File: config.mk
export PLATFORM = asap7
export DESIGN_NAME = seg_reader
export DESIGN_NICKNAME = d
export VERILOG_FILES = /design/src/rtl/seg_reader.sv
export SDC_FILE = /design/constraint.sdc
export NUM_CORES = 1
export LEC_CHECK = 0
export ABC_AREA = 1
export BUFFER_PORTS_ARGS = -buffer_cell BUFx2_ASAP7_75t_R
export CORE_MARGIN = 0.75
export CORE_UTILIZATION = 64
export CORNER = BC
export CTS_CLUSTER_DIAMETER = 30
export DETAILED_ROUTE_END_ITERATION = 8
export PLACE_DENSITY = 0.95
export SLEW_MARGIN = 20
export SYNTH_ARGS = -nofsm -noshare
export SYNTH_HDL_FRONTEND = slang
export SYNTH_SLANG_ARGS = --single-unit
File: constraint.sdc
# times in ps, capacitances in fF
create_clock -name clk -period 580 [get_ports clk]
set_clock_uncertainty 20 [all_clocks]
set_input_delay 116 -clock clk [delete_from_list [all_inputs] [get_ports clk]]
set_output_delay 116 -clock clk [all_outputs]
set_load 2 [all_outputs]
File: src/rtl/seg_reader.sv
// Recovers the character word shown on a multiplexed, active-low 4-digit 7-segment display.
// Each digit is accepted after a stable dwell, and a full word is committed once all four digits are captured.
module seg_reader #(
  parameter int STABLE_CYCLES = 4
) (
  input  logic       clk,
  input  logic       rst,
  input  logic [3:0] an_n,
  input  logic [6:0] seg_n,
  output logic [3:0] char0,
  output logic [3:0] char1,
  output logic [3:0] char2,
  output logic [3:0] char3,
  output logic       word_valid,
  output logic       char_err,
  output logic       scan_err,
  output logic [7:0] word_cnt
);

  typedef enum logic {COLLECT, COMMIT} state_t;

  // The dwell is counted from 0 on the second identical sample, so acceptance is
  // due once the counter shows STABLE_CYCLES-2.
  localparam logic [7:0] ACCEPT_AT = 8'(STABLE_CYCLES - 2);

  state_t      state_reg, state_next;
  logic [3:0]  an_reg, an_prev_reg;
  logic [6:0]  seg_reg, seg_prev_reg;
  logic [7:0]  cnt_reg, cnt_next;
  logic        accepted_reg, accepted_next;
  logic [3:0]  mask_reg, mask_next;
  logic [3:0]  shadow_reg [4];
  logic [3:0]  char_reg [4];
  logic        word_valid_reg, word_valid_next;
  logic        char_err_reg, char_err_next;
  logic        scan_err_reg, scan_err_next;
  logic [7:0]  word_cnt_reg;
  logic        first_reg;
  logic        commit_go;

  logic        same, idle, single, multi, accept;
  logic [3:0]  sel;
  logic [3:0]  code;
  logic [15:0] shadow_word, char_word;
  logic [3:0]  bad_digit;

  function automatic logic [3:0] decode(input logic [6:0] m);
    logic [3:0] c;
    case (m)
      7'h00:   c = 4'd0;
      7'h77:   c = 4'd1;
      7'h7C:   c = 4'd2;
      7'h39:   c = 4'd3;
      7'h5E:   c = 4'd4;
      7'h76:   c = 4'd5;
      7'h54:   c = 4'd6;
      7'h3F:   c = 4'd7;
      7'h73:   c = 4'd8;
      7'h6D:   c = 4'd9;
      7'h78:   c = 4'd10;
      7'h6E:   c = 4'd11;
      default: c = 4'd15;
    endcase
    return c;
  endfunction

  // Sample classification and dwell tracking.
  always_comb begin
    sel    = ~an_reg;
    same   = ({an_reg, seg_reg} == {an_prev_reg, seg_prev_reg});
    idle   = (an_reg == 4'hF);
    single = !idle && ((sel & (sel - 4'd1)) == 4'd0);
    multi  = !idle && !single;
    code   = decode(~seg_reg);
    accept = single && same && !accepted_reg && (cnt_reg >= ACCEPT_AT);

    cnt_next = cnt_reg;
    if (!single || !same)
      cnt_next = 8'd0;
    else if (cnt_reg != 8'hFF)
      cnt_next = cnt_reg + 8'd1;

    accepted_next = single && same && (accepted_reg || accept);
    scan_err_next = multi && !same;
  end

  generate
    for (genvar gi = 0; gi < 4; gi++) begin : g_digit
      assign shadow_word[gi*4 +: 4] = shadow_reg[gi];
      assign char_word[gi*4 +: 4]   = char_reg[gi];
      assign bad_digit[gi]          = (shadow_reg[gi] == 4'd15);

      always_ff @(posedge clk) begin
        if (rst) begin
          shadow_reg[gi] <= 4'd0;
          char_reg[gi]   <= 4'd0;
        end else begin
          if (accept && sel[gi])
            shadow_reg[gi] <= code;
          if (commit_go)
            char_reg[gi] <= shadow_reg[gi];
        end
      end
    end
  endgenerate

  always_ff @(posedge clk) begin
    if (rst)
      state_reg <= COLLECT;
    else
      state_reg <= state_next;
  end

  // The word is latched on the edge entering COMMIT, so word_valid and the new
  // characters are visible together throughout the COMMIT cycle.
  always_comb begin
    state_next      = state_reg;
    commit_go       = 1'b0;
    mask_next       = mask_reg;
    word_valid_next = 1'b0;
    char_err_next   = 1'b0;
    case (state_reg)
      COLLECT: begin
        if (mask_reg == 4'hF) begin
          state_next = COMMIT;
          commit_go  = 1'b1;
        end
      end
      COMMIT: begin
        state_next = COLLECT;
        mask_next  = 4'h0;
      end
      default: state_next = COLLECT;
    endcase
    if (accept)
      mask_next = mask_next | sel;
    if (commit_go && (first_reg || (shadow_word != char_word))) begin
      word_valid_next = 1'b1;
      char_err_next   = |bad_digit;
    end
  end

  always_ff @(posedge clk) begin
    if (rst) begin
      an_reg         <= 4'hF;
      seg_reg        <= 7'h7F;
      an_prev_reg    <= 4'hF;
      seg_prev_reg   <= 7'h7F;
      cnt_reg        <= 8'd0;
      accepted_reg   <= 1'b0;
      mask_reg       <= 4'h0;
      word_valid_reg <= 1'b0;
      char_err_reg   <= 1'b0;
      scan_err_reg   <= 1'b0;
      word_cnt_reg   <= 8'd0;
      first_reg      <= 1'b1;
    end else begin
      an_reg         <= an_n;
      seg_reg        <= seg_n;
      an_prev_reg    <= an_reg;
      seg_prev_reg   <= seg_reg;
      cnt_reg        <= cnt_next;
      accepted_reg   <= accepted_next;
      mask_reg       <= mask_next;
      word_valid_reg <= word_valid_next;
      char_err_reg   <= char_err_next;
      scan_err_reg   <= scan_err_next;
      if (word_valid_next)
        word_cnt_reg <= word_cnt_reg + 8'd1;
      if (commit_go)
        first_reg <= 1'b0;
    end
  end

  assign char0      = char_reg[0];
  assign char1      = char_reg[1];
  assign char2      = char_reg[2];
  assign char3      = char_reg[3];
  assign word_valid = word_valid_reg;
  assign char_err   = char_err_reg;
  assign scan_err   = scan_err_reg;
  assign word_cnt   = word_cnt_reg;

endmodule

==> results summary, run 1 <==
The weighted congestion reported at the end of routability-driven placement came out at 0.547. The number of antenna diodes is 0. The post-synthesis sequential area ratio is 0.402. The number of violations reported at the end of detailed-routing iteration 0 came out at 62. The maximum frequency from static timing analysis came out at 3070 MHz. Final hold analysis gives a worst-case slack of 17.7 ps. The first-pass detailed-route iteration total is 4. The vias after detailed routing is 3,398. Of the cells placed in the final design, the portion with a size suffix greater than 1 is 0.262. In this run the count of I/O pins placed on the die edge is 40. The number of resized instances in the post-cts repair step is 0. The critical path is of the in2reg type.

The portion of total power attributed to sequential cells came out at 0.524. The largest fanout on the critical path came out at 24. For this design, the slowest cell found on the critical path is INVx1_ASAP7_75t_R.

The wire length of the first global-routing pass is 1.43 mm. The initial core utilization is 0.646. The number of warning messages in the yosys log is 1. The analysis attributes to cell leakage a power of 0.0397 uW. Setup repair after global routing left no endpoint under its margin. The post-synthesis compound-gate area fraction is 0.151. The post-synthesis share of cell area spent on xor and xnor gates is 0.0981.

Setup violations remaining at the end of the flow were counted as 0. The number of synthesized register bits came out at 80. Summed over all instances, the cell type with the most area after synthesis is DFFHQNx1_ASAP7_75t_R.

The quantity of hold-fixing buffers added after cts is 0. The clock slew seen by the registers of the worst setup and hold paths is 29 ps. The number of I/O port buffers came out at 39. The buffer levels on the longest clock path is 2. Detailed placement ended at an HPWL of 648 um. The combinational cell fraction of total power came out at 0.068. The path class of the tightest hold or removal check is reg2reg. The net load switching power is 95.2 uW.

The critical path goes through BUFx2 -> INVx1 -> NAND2x1 -> NOR3x2 -> NAND2x1 -> OAI21x1. The detailed-routing wirelength on M2 is 319 um. Entering global routing, the biggest net connects 25 pins. For this run, the total global-route usage over all layers was measured as 0.0894. The category of the worst setup path launch point is a primary input. The tree is rooted in a BUFx2_ASAP7_75t_R. The share of total power in the clock network is 0.408.

The worst-margin pin slew came out at 162 ps. The floorplan has 35 rows. By area, the combinational part of the netlist is dominated by simple AND/OR/NAND/NOR gates. The required time reported for the critical path endpoint is 605 ps. STA classifies the critical path endpoint as a register. The detailed-route DRC error count is 0.

The die span in x came out at 11.0 um. Of the total synthesized cell area, the portion taken by AND, OR, NAND and NOR gates is 0.275. The maximum ir drop on the vdd rail came out at 0.00379 V. The average via count per standard cell came out at 6.34. The final net count came out at 475.

The number of buffers inserted during clock tree synthesis came out at 9. The fraction of post-synthesis cell area in the top cell type by area is 0.402. Setup total negative slack on the finished layout was measured at 0 ps. The total count of max-transition violations in the final report came to 0. Data on the critical path arrives at its endpoint at 351 ps. The switching portion of total power is 0.234. The number of sinks driven by the clock tree is 80.

The number of buffers added for setup after CTS came out at 0. Synthesis produced a netlist whose cell count is 426. The largest single stage delay on the critical path is 85 ps. For the worst-skew pair, the clock arrives at the later sink with an insertion delay of 48 ps. TritonCTS built the clock tree.

The internal power component is 312 uW. The final number of hold-violating endpoints came to 0. The count of fill cells added during filler insertion is 416. The die is 11.0 um tall.

The total core area is 89.8 um2. The number of nets with antenna violations after detailed routing is 0. Wire segments on M4 add up to 56 um in the final route. The relative slew slack came out at 0.495.

After synthesis the cells add up to 58.0 um2. The number of levels the H-tree was split into came out at 3. The adder-cell share of the synthesized area came out at 0. The count of max-cap constraint violations came out at 0. The average instance in the mapped netlist occupies 0.136 um2.

The flow ran to the end, and the final reports show no timing, DRC or antenna violations. The time the final worst path needs with I/O delays and setup came out at 325 ps. The total wirelength of the detailed-routed design came out at 844 um. The amount of wire on M3 after detailed routing is 454 um.

The routed wire length per instance came out at 1.57 um. The via count of the first global-routing pass is 3,310. The kind of cell with the highest combined delay along the critical path is buffers and inverters.

The die covers 121 um2. By area the synthesized netlist is led by DFFHQNx1_ASAP7_75t_R (40%), NAND2x1_ASAP7_75t_R (10%), XOR2x2_ASAP7_75t_R (7.2%), OAI21x1_ASAP7_75t_R (6.0%), INVx1_ASAP7_75t_R (5.1%). The net count after synthesis came out at 439. The power per unit of standard cell area is 6370 mW/mm2. In this design, the critical path's most frequently occurring cell is NAND2x1_ASAP7_75t_R. The final period utilization is 0.561. The area added between synthesis and finish is 10.1%.

Counting distinct cell types in the post-synthesis netlist gives 31. The sum of overflow across all layers after global routing is 0. The buffers plus inverters on the worst setup path is 2.
-- final timing paths --
path / from / endpoint / slack (ps) / cells after the start
min: word_cnt[5]$_SDFFE_PP0P_ / word_cnt[5]$_SDFFE_PP0P_ / 18 / 1
max: rst / shadow_reg[3][0]$_SDFFCE_PN0P_ / 255 / 6
min reg2reg: word_cnt[5]$_SDFFE_PP0P_ / word_cnt[5]$_SDFFE_PP0P_ / 18 / 1
max reg2reg: shadow_reg[0][2]$_SDFFCE_PN0P_ / word_cnt[7]$_SDFFE_PP0P_ / 313 / 8
-- power groups by stage --
| stage | clock, uW | sequential, uW | combinational (uW) |
|---|---|---|---|
| 3_3_place_gp | 0 | 221 | 27.2 |
| 3_5_place_dp | 0 | 221 | 27.7 |
| 4_1_cts | 166 | 213 | 27.8 |
| 2_1_floorplan | 0 | 219 | 27.7 |
| 6_report | 166 | 213 | 27.7 |
| 5_1_grt | 172 | 214 | 29.0 |
-- per-stage QoR --
stage | power, uW | cells | area (um2) | utilization | setup slack (ps)
final | 407 | 536 | 63.8 | 0.711 | 255
after global routing | 414 | 536 | 63.8 | 0.711 | 245
after CTS | 407 | 536 | 63.8 | 0.711 | 256
after detailed placement | 249 | 521 | 61.7 | 0.687 | 199
after global placement | 249 | 521 | 61.7 | 0.687 | 205
after floorplan | 247 | 426 | 58.0 | - | 306
-- cell families (layout without fill, tap and decap cells) --
logic type | count (synthesis) | count (layout)
flip-flops | 80 | 80
buffers and inverters | 83 | 123
AND/OR/NAND/NOR | 156 | 156
AO/OA/AOI/OAI | 72 | 72
XOR/XNOR | 35 | 35
-- synthesized netlist by cell type, drive strengths merged --
cell type and number:
AOI211 2, BUF 14, XOR2 31, INV 69
AND3 6, NOR2 32, OAI22 5, AO21 2
NOR3 8, OA21 6, AOI21 10, NAND2 68
AND4 2, AO22 16, OR4 7, OR2 11
OAI21 30, NAND3 8, AOI22 1, OR3 4
DFFHQN 80, AND2 10, XNOR2 4
-- layout by cell type, fill, tap and decap left out, types with 7 or more instances in the layout --
cell	count
DFFHQNx1_ASAP7_75t_R	80
INVx1_ASAP7_75t_R	68
OR4x1_ASAP7_75t_R	7
XOR2x2_ASAP7_75t_R	26
BUFx2_ASAP7_75t_R	48
AO22x1_ASAP7_75t_R	16
AOI21x1_ASAP7_75t_R	10
NOR2x1_ASAP7_75t_R	30
AND2x2_ASAP7_75t_R	10
OR2x2_ASAP7_75t_R	11
OAI21x1_ASAP7_75t_R	30
NAND2x1_ASAP7_75t_R	66
-- routing by layer --
metal,GRT usage,share of wire,up-vias
M3,0.194,0.54,123
M5,0.0185,0.015,0
M2,0.190,0.38,1856
M4,0.0306,0.066,24
M1,-,-,1395
M7,0,0,-
M6,0,0,0
-- cell type report --
type	count	area [um2]	area share
well taps	70	2.04	0.0320
repair buffers	39	2.84	0.0446
clock buffers	13	2.00	0.0313
flip-flops and latches	80	23.3	0.366
multi-input cells	263	30.4	0.477
clock inverters	2	0.146	0.00228
inverters	69	3.03	0.0475
(Power assumes the default switching activity.)
==> run 2: changes to the inputs <==
CORE_UTILIZATION = 54   (was 64)
PLACE_DENSITY = 0.88   (was 0.95)
clock period = 284 ps   (was 580 ps; I/O delays follow)
==> results summary, run 2 (synthesis gave the netlist of run 1 again) <==
The amount of wire on M3 after detailed routing came out at 409 um (was 454 um). The buffer levels on the longest clock path came out at 2 (unchanged). The area added between synthesis and finish is 12.0% (was 10.1%).

The classification of the worst-slack hold path is in2reg (was reg2reg). The number of cell instances on the worst register-to-register path came to 7 (was 8). The number of antenna diodes is 0 (unchanged). The internal power component is 599 uW (was 312 uW). In the finished design, the share of the clock period the worst path needs comes to 0.840. The category of the worst setup path launch point is a register (was primary input).

The multi-input logic area came to 30.4 um2 (unchanged). The clock slew seen by the registers of the worst setup and hold paths is 31 ps (was 29 ps). The final net count was 490 (was 475).

The number of primary I/O pins came out at 40 (unchanged). The clock network latency to the later pin of the worst-skew pair came to 49 ps (was 48 ps). The origin of the critical flop-to-flop path is an_reg[2]$_SDFF_PP1_ (was shadow_reg[0][2]$_SDFFCE_PN0P_).

The cell with the largest stage delay on the worst path is DFFHQNx1_ASAP7_75t_R (was INVx1_ASAP7_75t_R). The die boundary height came out at 11.9 um (was 11.0 um). The setup TNS was 0 ps (unchanged).

The portion of total power attributed to sequential cells is 0.542 (was 0.524). The detailed-routing wirelength on M2 was 334 um (was 319 um). The vias after detailed routing is 3,349 (was 3,398). The count of cell instances traversed by the critical path is 7 (was 6).

The number of buffers inserted during clock tree synthesis came to 9 (unchanged). The most common cell after layout, fill and taps aside was DFFHQNx1_ASAP7_75t_R (unchanged). The launch instance of the worst min-delay path was seg_n[5] (was word_cnt[5]$_SDFFE_PP0P_). The power per unit of standard cell area came out at 12,400 mW/mm2 (was 6370 mW/mm2). The first-pass detailed-route iteration total came out at 4 (unchanged). The switching portion of total power is 0.254 (was 0.234). The register-to-register setup slack is 45 ps (was 313 ps). The number of buffers added for setup after CTS came out at 0 (unchanged). The standby leakage power came out at 0.0403 uW (was 0.0397 uW).

The detailed-route DRC error count is 0 (unchanged). The data arrival time of the critical path came out at 256 ps (was 351 ps). The number of core rows is 38 (was 35). The share of cells above drive strength 1 was 0.286 (was 0.262). The average via count per standard cell came out at 6.00 (was 6.34).

The maximum ir drop on the vdd rail was 0.00489 V (was 0.00379 V). The combinational cell fraction of total power is 0.075 (was 0.068). The number of levels the H-tree was split into came out at 3 (unchanged). The clock tree from TritonCTS is built (unchanged). The end of the worst register-to-register path is shadow_reg[1][1]$_SDFFCE_PN0P_ (was word_cnt[7]$_SDFFE_PP0P_).

The via count of the first global-routing pass was 3,326 (was 3,310). The relative slew slack was 0.765 (was 0.495). The required time reported for the critical path endpoint is 301 ps (was 605 ps).

The count of fill cells added during filler insertion is 502 (was 416). The initial core utilization came out at 0.548 (was 0.646). The number of resized instances in the post-cts repair step was 0 (unchanged). The count of max-cap constraint violations is 0 (unchanged). The total count of max-transition violations in the final report came out at 0 (unchanged).

The post-layout worst setup margin came out at 45.3 ps (was 255 ps). The share of total power in the clock network came out at 0.383 (was 0.408). The weighted congestion reported at the end of routability-driven placement came out at 0.559 (was 0.547). The class of the most critical setup path is reg2reg (was in2reg).

The worst setup slack before clock tree synthesis is 48.0 ps (was 199 ps). The delay contributed by the slowest stage of the critical path is 58 ps (was 85 ps). The number of violations reported at the end of detailed-routing iteration 0 came out at 52 (was 62). The final number of hold-violating endpoints is 0 (unchanged). The overall track demand over capacity in global routing was 0.0766 (was 0.0894). The total instance count after detailed placement is 531 (was 521). Commonest non-fill, non-tap cells in the layout: DFFHQNx1_ASAP7_75t_R (80), INVx1_ASAP7_75t_R (68), NAND2x1_ASAP7_75t_R (66) (unchanged). The final setup violation count came out at 0 (unchanged).

Status: finished clean (unchanged). The critical path capture point is shadow_reg[1][1]$_SDFFCE_PN0P_ (was shadow_reg[3][0]$_SDFFCE_PN0P_). The total die area is 141 um2 (was 121 um2).

The wire length of the first global-routing pass came out at 1.41 mm (was 1.43 mm). The die span in x is 11.9 um (was 11.0 um). The final cell count without fillers is 558 (was 536). RSZ-0062 raised after global routing: no (unchanged). The number of I/O port buffers is 39 (unchanged). The buffer cell driving the clock tree root is BUFx2_ASAP7_75t_R (unchanged).

The time the final worst path needs with I/O delays and setup is 239 ps. The largest net degree at the start of global routing came out at 24 (was 25). The final HPWL from detailed placement is 641 um (was 648 um). The number of nets with antenna violations after detailed routing is 0 (unchanged). The sum of overflow across all layers after global routing was 0 (unchanged).

The total wirelength of the detailed-routed design came out at 814 um (was 844 um). The routed wire length per instance came to 1.46 um (was 1.57 um). The net load switching power is 204 uW (was 95.2 uW). The number of sinks driven by the clock tree came out at 80 (unchanged). The maximum frequency from static timing analysis is 4190 MHz.

The total area of sequential cells is 23.3 um2 (unchanged). The quantity of hold-fixing buffers added after cts came out at 11 (was 0). The startpoint of the most critical setup path is an_reg[2]$_SDFF_PP1_ (was rst). The buffers plus inverters on the worst setup path is 0 (was 2).

The total core area is 106 um2 (was 89.8 um2). The largest fanout on the critical path came out at 8 (was 24). The kind of cell adding the most delay to the critical path is simple AND/OR/NAND/NOR gates (was buffers and inverters).

Sequence of cells on the critical path: XOR2x2 -> NOR2x1 -> NAND2x1 -> NOR3x1 -> NAND3x2 -> OAI21x1 -> OAI21x1 (was BUFx2 -> INVx1 -> NAND2x1 -> NOR3x2 -> NAND2x1 -> OAI21x1). The M4 wire length is 50 um (was 56 um). The kind of end point of the critical path is a register (unchanged). The cell repeated most along the worst path is OAI21x1_ASAP7_75t_R (was NAND2x1_ASAP7_75t_R). The worst-margin pin slew is 75.2 ps (was 162 ps).
-- run 2: cell count changes in the layout (fill, tap and decap cells not counted), sizes merged --
| cell | previous run | this run |
|---|---|---|
| BUF | 52 | 65 |
| INV | 71 | 74 |
-- run 2: layout make-up --
type	count	share of cell area
flip-flops and latches	80	0.359
repair buffers	54	0.0615
clock inverters	5	0.00606
clock buffers	11	0.0236
inverters	69	0.0467
multi-input cells	263	0.469
well taps	76	0.0341
-- run 2: power by group through the flow --
stage	logic, uW	clock network [uW]	registers [uW]
6_report	60.2	308	435
5_1_grt	62.9	322	436
4_1_cts	60.3	310	435
3_5_place_dp	57.1	0	452
3_3_place_gp	56.3	0	452
2_1_floorplan	56.5	0	447
-- run 2: worst min-delay path by stage --
| stage | endpoint | slack, ps | cells after the start |
|---|---|---|---|
| final | seg_reg[5]$_SDFF_PP1_ | 11 | 3 |
| after global routing | seg_reg[5]$_SDFF_PP1_ | 8 | 3 |
| after CTS | seg_reg[1]$_SDFF_PP1_ | 10 | 3 |
| after detailed placement | mask_reg[0]$_SDFF_PP0_ | 16 | 1 |
| after global placement | mask_reg[0]$_SDFF_PP0_ | 16 | 1 |
| after floorplan | mask_reg[0]$_SDFF_PP0_ | 15 | 1 |
-- run 2: tightest hold or removal path, cell delays in order --
cell and delay (ps):
BUFx2_ASAP7_75t_R 10, BUFx2_ASAP7_75t_R 12, OR2x2_ASAP7_75t_R 15
-- run 2: metrics by stage --
step	utilization	cell area (um2)	hold WS (ps)	power, uW
6_report	0.614	64.9	10.9	804
5_1_grt	0.614	64.9	7.85	821
4_1_cts	0.614	64.9	10.1	806
3_5_place_dp	0.588	62.2	15.6	509
3_3_place_gp	0.588	62.2	15.7	508
2_1_floorplan	-	58.0	14.7	504
-- run 2: routing by layer --
metal	part of all wire	up-vias	global-route usage
M1	-	1426	-
M2	0.41	1789	0.175
M3	0.50	109	0.153
M4	0.061	25	0.0230
M5	0.023	0	0.0235
M6	0	0	0
M7	0	-	0
==> run 3: changes to the inputs <==
clock period = 219 ps   (was 284 ps; I/O delays follow)
==> results summary, run 3 (synthesis gave the netlist of run 1 again) <==
Status: complete, but fails checks (was finished clean). The checks that failed: setup timing. The internal power component was 879 uW (was 599 uW). The clock network latency to the later pin of the worst-skew pair is 49 ps (about the same). The vias after detailed routing came out at 3,608 (was 3,349). The count of max-cap constraint violations is 0 (unchanged). The data arrival time of the critical path came to 248 ps (was 256 ps).

The number of primary I/O pins came out at 40 (unchanged). The area added between synthesis and finish came out at 22.7% (was 12.0%). The first-pass detailed-route iteration total came out at 4 (unchanged). The final HPWL from detailed placement is 682 um (was 641 um). The final number of hold-violating endpoints is 0 (unchanged). The delay contributed by the slowest stage of the critical path is 51 ps (was 58 ps). The total instance count after detailed placement came to 566 (was 531).

The number of violations reported at the end of detailed-routing iteration 0 is 31 (was 52). The total count of max-transition violations in the final report came to 0 (unchanged). The sum of overflow across all layers after global routing came out at 0 (unchanged). The die span in x is 11.9 um (unchanged). The number of sinks driven by the clock tree came out at 80 (unchanged). The post-route cell area came out at 71.2 um2 (was 64.9 um2).

The die boundary height was 11.9 um (unchanged). The setup TNS came out at -4.00 ps (was 0 ps). The number of nets with antenna violations after detailed routing came out at 0 (unchanged).

The smallest hold slack is 5.54 ps (was 10.9 ps). The overall track demand over capacity in global routing came out at 0.0856 (was 0.0766). The net load switching power is 261 uW (was 204 uW).

The instance count along the most critical hold path is 4 (was 3). The worst-margin pin slew came out at 69.5 ps (was 75.2 ps). The share of cells above drive strength 1 is 0.386 (was 0.286).

The combinational cell fraction of total power is 0.094 (was 0.075). The worst setup slack before clock tree synthesis was -6.71 ps (was 48.0 ps). The number of core rows is 38 (unchanged). The detailed-route DRC error count came out at 0 (unchanged). The buffer levels on the longest clock path is 2 (unchanged). The power per unit of standard cell area came out at 16,000 mW/mm2 (was 12,400 mW/mm2). The classification of the worst-slack hold path was in2reg (unchanged). The post-layout worst setup margin came out at -2.18 ps (was 45.3 ps). The initial core utilization came out at 0.548 (unchanged).

The end of the worst register-to-register path is shadow_reg[2][2]$_SDFFCE_PN0P_ (was shadow_reg[1][1]$_SDFFCE_PN0P_). The final period utilization came to 1.01 (was 0.840). The via count of the first global-routing pass was 3,616 (was 3,326). RSZ-0062 raised after global routing: yes (was no). The number of I/O port buffers is 39 (unchanged). The number of cell instances on the worst register-to-register path came out at 9 (was 7). The maximum frequency from static timing analysis came to 4520 MHz (was 4190 MHz).

The average via count per standard cell came to 5.87 (was 6.00). The standby leakage power was 0.0477 uW (was 0.0403 uW). The time the final worst path needs with I/O delays and setup is 221 ps (was 239 ps). The largest net degree at the start of global routing came out at 18 (was 24). The wire length of the first global-routing pass came out at 1.55 mm (was 1.41 mm). Commonest non-fill, non-tap cells in the layout: DFFHQNx1_ASAP7_75t_R (74), BUFx2_ASAP7_75t_R (71), INVx1_ASAP7_75t_R (64), NAND2x1_ASAP7_75t_R (64), BUFx3_ASAP7_75t_R (40) (was DFFHQNx1_ASAP7_75t_R (80), INVx1_ASAP7_75t_R (68), NAND2x1_ASAP7_75t_R (66)). The cell repeated most along the worst path is NAND2x1_ASAP7_75t_R (was OAI21x1_ASAP7_75t_R).

The relative slew slack is 0.783 (was 0.765). The critical path capture point is shadow_reg[2][2]$_SDFFCE_PN0P_ (was shadow_reg[1][1]$_SDFFCE_PN0P_). The routed wire length per instance came out at 1.48 um (was 1.46 um). The total wirelength of the detailed-routed design is 913 um (was 814 um).

The total core area came out at 106 um2 (unchanged). The largest fanout on the critical path came out at 4 (was 8). The class of the most critical setup path is reg2reg (unchanged). The clock tree from TritonCTS is built (unchanged). The share of total power in the clock network is 0.415 (was 0.383). The count of cell instances traversed by the critical path came to 9 (was 7). The total area of sequential cells is 23.4 um2 (was 23.3 um2). The clock slew seen by the registers of the worst setup and hold paths came out at 30 ps (was 31 ps).

The required time reported for the critical path endpoint is 246 ps (was 301 ps). The weighted congestion reported at the end of routability-driven placement came to 0.550 (was 0.559). The origin of the critical flop-to-flop path is an_reg[2]$_SDFF_PP1_ (unchanged). The number of buffers inserted during clock tree synthesis came to 9 (unchanged). The kind of cell adding the most delay to the critical path is simple AND/OR/NAND/NOR gates (unchanged). The register-to-register setup slack came out at -2 ps (was 45 ps).

The count of fill cells added during filler insertion is 479 (was 502). The total die area came out at 141 um2 (unchanged). The switching portion of total power came to 0.229 (was 0.254). The number of levels the H-tree was split into is 3 (unchanged).

The cell with the largest stage delay on the worst path is DFFHQNx2_ASAP7_75t_R (was DFFHQNx1_ASAP7_75t_R). The buffers plus inverters on the worst setup path came to 1 (was 0). The category of the worst setup path launch point was a register (unchanged). The portion of total power attributed to sequential cells is 0.491 (was 0.542). The final setup violation count was 3 (was 0). The buffer cell driving the clock tree root is BUFx2_ASAP7_75t_R (unchanged).

The number of antenna diodes was 0 (unchanged). Sequence of cells on the critical path: XOR2x2 -> NOR2x1 -> NAND2x1 -> NOR2x2 -> NAND3x2 -> BUFx6f -> NOR3x2 -> NAND2x1 -> OAI21x1 (was XOR2x2 -> NOR2x1 -> NAND2x1 -> NOR3x1 -> NAND3x2 -> OAI21x1 -> OAI21x1). The instance area after placement came out at 65.5 um2 (was 62.2 um2).

The multi-input logic area came out at 30.8 um2 (was 30.4 um2). The final cell count without fillers came to 615 (was 558). The most common cell after layout, fill and taps aside is DFFHQNx1_ASAP7_75t_R (unchanged). The kind of end point of the critical path is a register (unchanged). The startpoint of the most critical setup path is an_reg[2]$_SDFF_PP1_ (unchanged). The maximum ir drop on the vdd rail is 0.00719 V (was 0.00489 V). The final net count is 547 (was 490).
==> run 3: worst min path at each step <==
stage | from | endpoint | slack (ps)
after floorplan | mask_reg[0]$_SDFF_PP0_ | mask_reg[0]$_SDFF_PP0_ | 15
after global placement | mask_reg[0]$_SDFF_PP0_ | mask_reg[0]$_SDFF_PP0_ | 15
after detailed placement | mask_reg[0]$_SDFF_PP0_ | mask_reg[0]$_SDFF_PP0_ | 16
after CTS | rst | cnt_reg[3]$_SDFFE_PP0P_ | 5
after global routing | rst | cnt_reg[3]$_SDFFE_PP0P_ | 4
final | rst | cnt_reg[3]$_SDFFE_PP0P_ | 6
==> run 3: power by group through the flow <==
stage	sequential [uW]	clock (uW)	combinational, uW
2_1_floorplan	580	0	73.3
3_3_place_gp	581	0	90.6
3_5_place_dp	581	0	91.6
4_1_cts	560	475	104
5_1_grt	561	492	111
6_report	560	473	107
==> run 3: area by class of cell <==
type                    count  area share
clock buffers              15      0.0324
clock inverters             1     0.00102
inverters                  69      0.0434
multi-input cells         264       0.433
flip-flops and latches     80       0.329
well taps                  76      0.0311
repair buffers            110       0.130
==> run 3: through the flow <==
step | util | power [uW]
global placement | 0.619 | 672
CTS | 0.667 | 1140
global route | 0.672 | 1160
floorplan | - | 654
finish | 0.672 | 1140
detailed placement | 0.619 | 673
==> run 3: layer usage <==
metal	up-vias	track usage	wire [um]	share of wire
M5	2	0.0202	17	0.019
M6	2	0	0	0
M4	25	0.0273	57	0.062
M7	-	0	1	0.0011
M3	133	0.185	484	0.53
M1	1541	-	-	-
M2	1905	0.183	353	0.39
==> run 3: worst register-to-register path: stages, from the launching register on <==
cell	delay (ps)
DFFHQNx2_ASAP7_75t_R	51
XOR2x2_ASAP7_75t_R	28
NOR2x1_ASAP7_75t_R	9
NAND2x1_ASAP7_75t_R	21
NOR2x2_ASAP7_75t_R	15
NAND3x2_ASAP7_75t_R	16
BUFx6f_ASAP7_75t_R	19
NOR3x2_ASAP7_75t_R	14
NAND2x1_ASAP7_75t_R	18
OAI21x1_ASAP7_75t_R	10
==> run 3: repair_timing <==
action | CTS | global route
setup endpoints to repair | 25 | 24
gates cloned | 1 | 0
setup buffers | 7 | 3
resized for setup | 7 | 6
hold buffers | 22 | 0
pin swaps | 6 | 12
endpoints found under the hold margin | 11 | 0
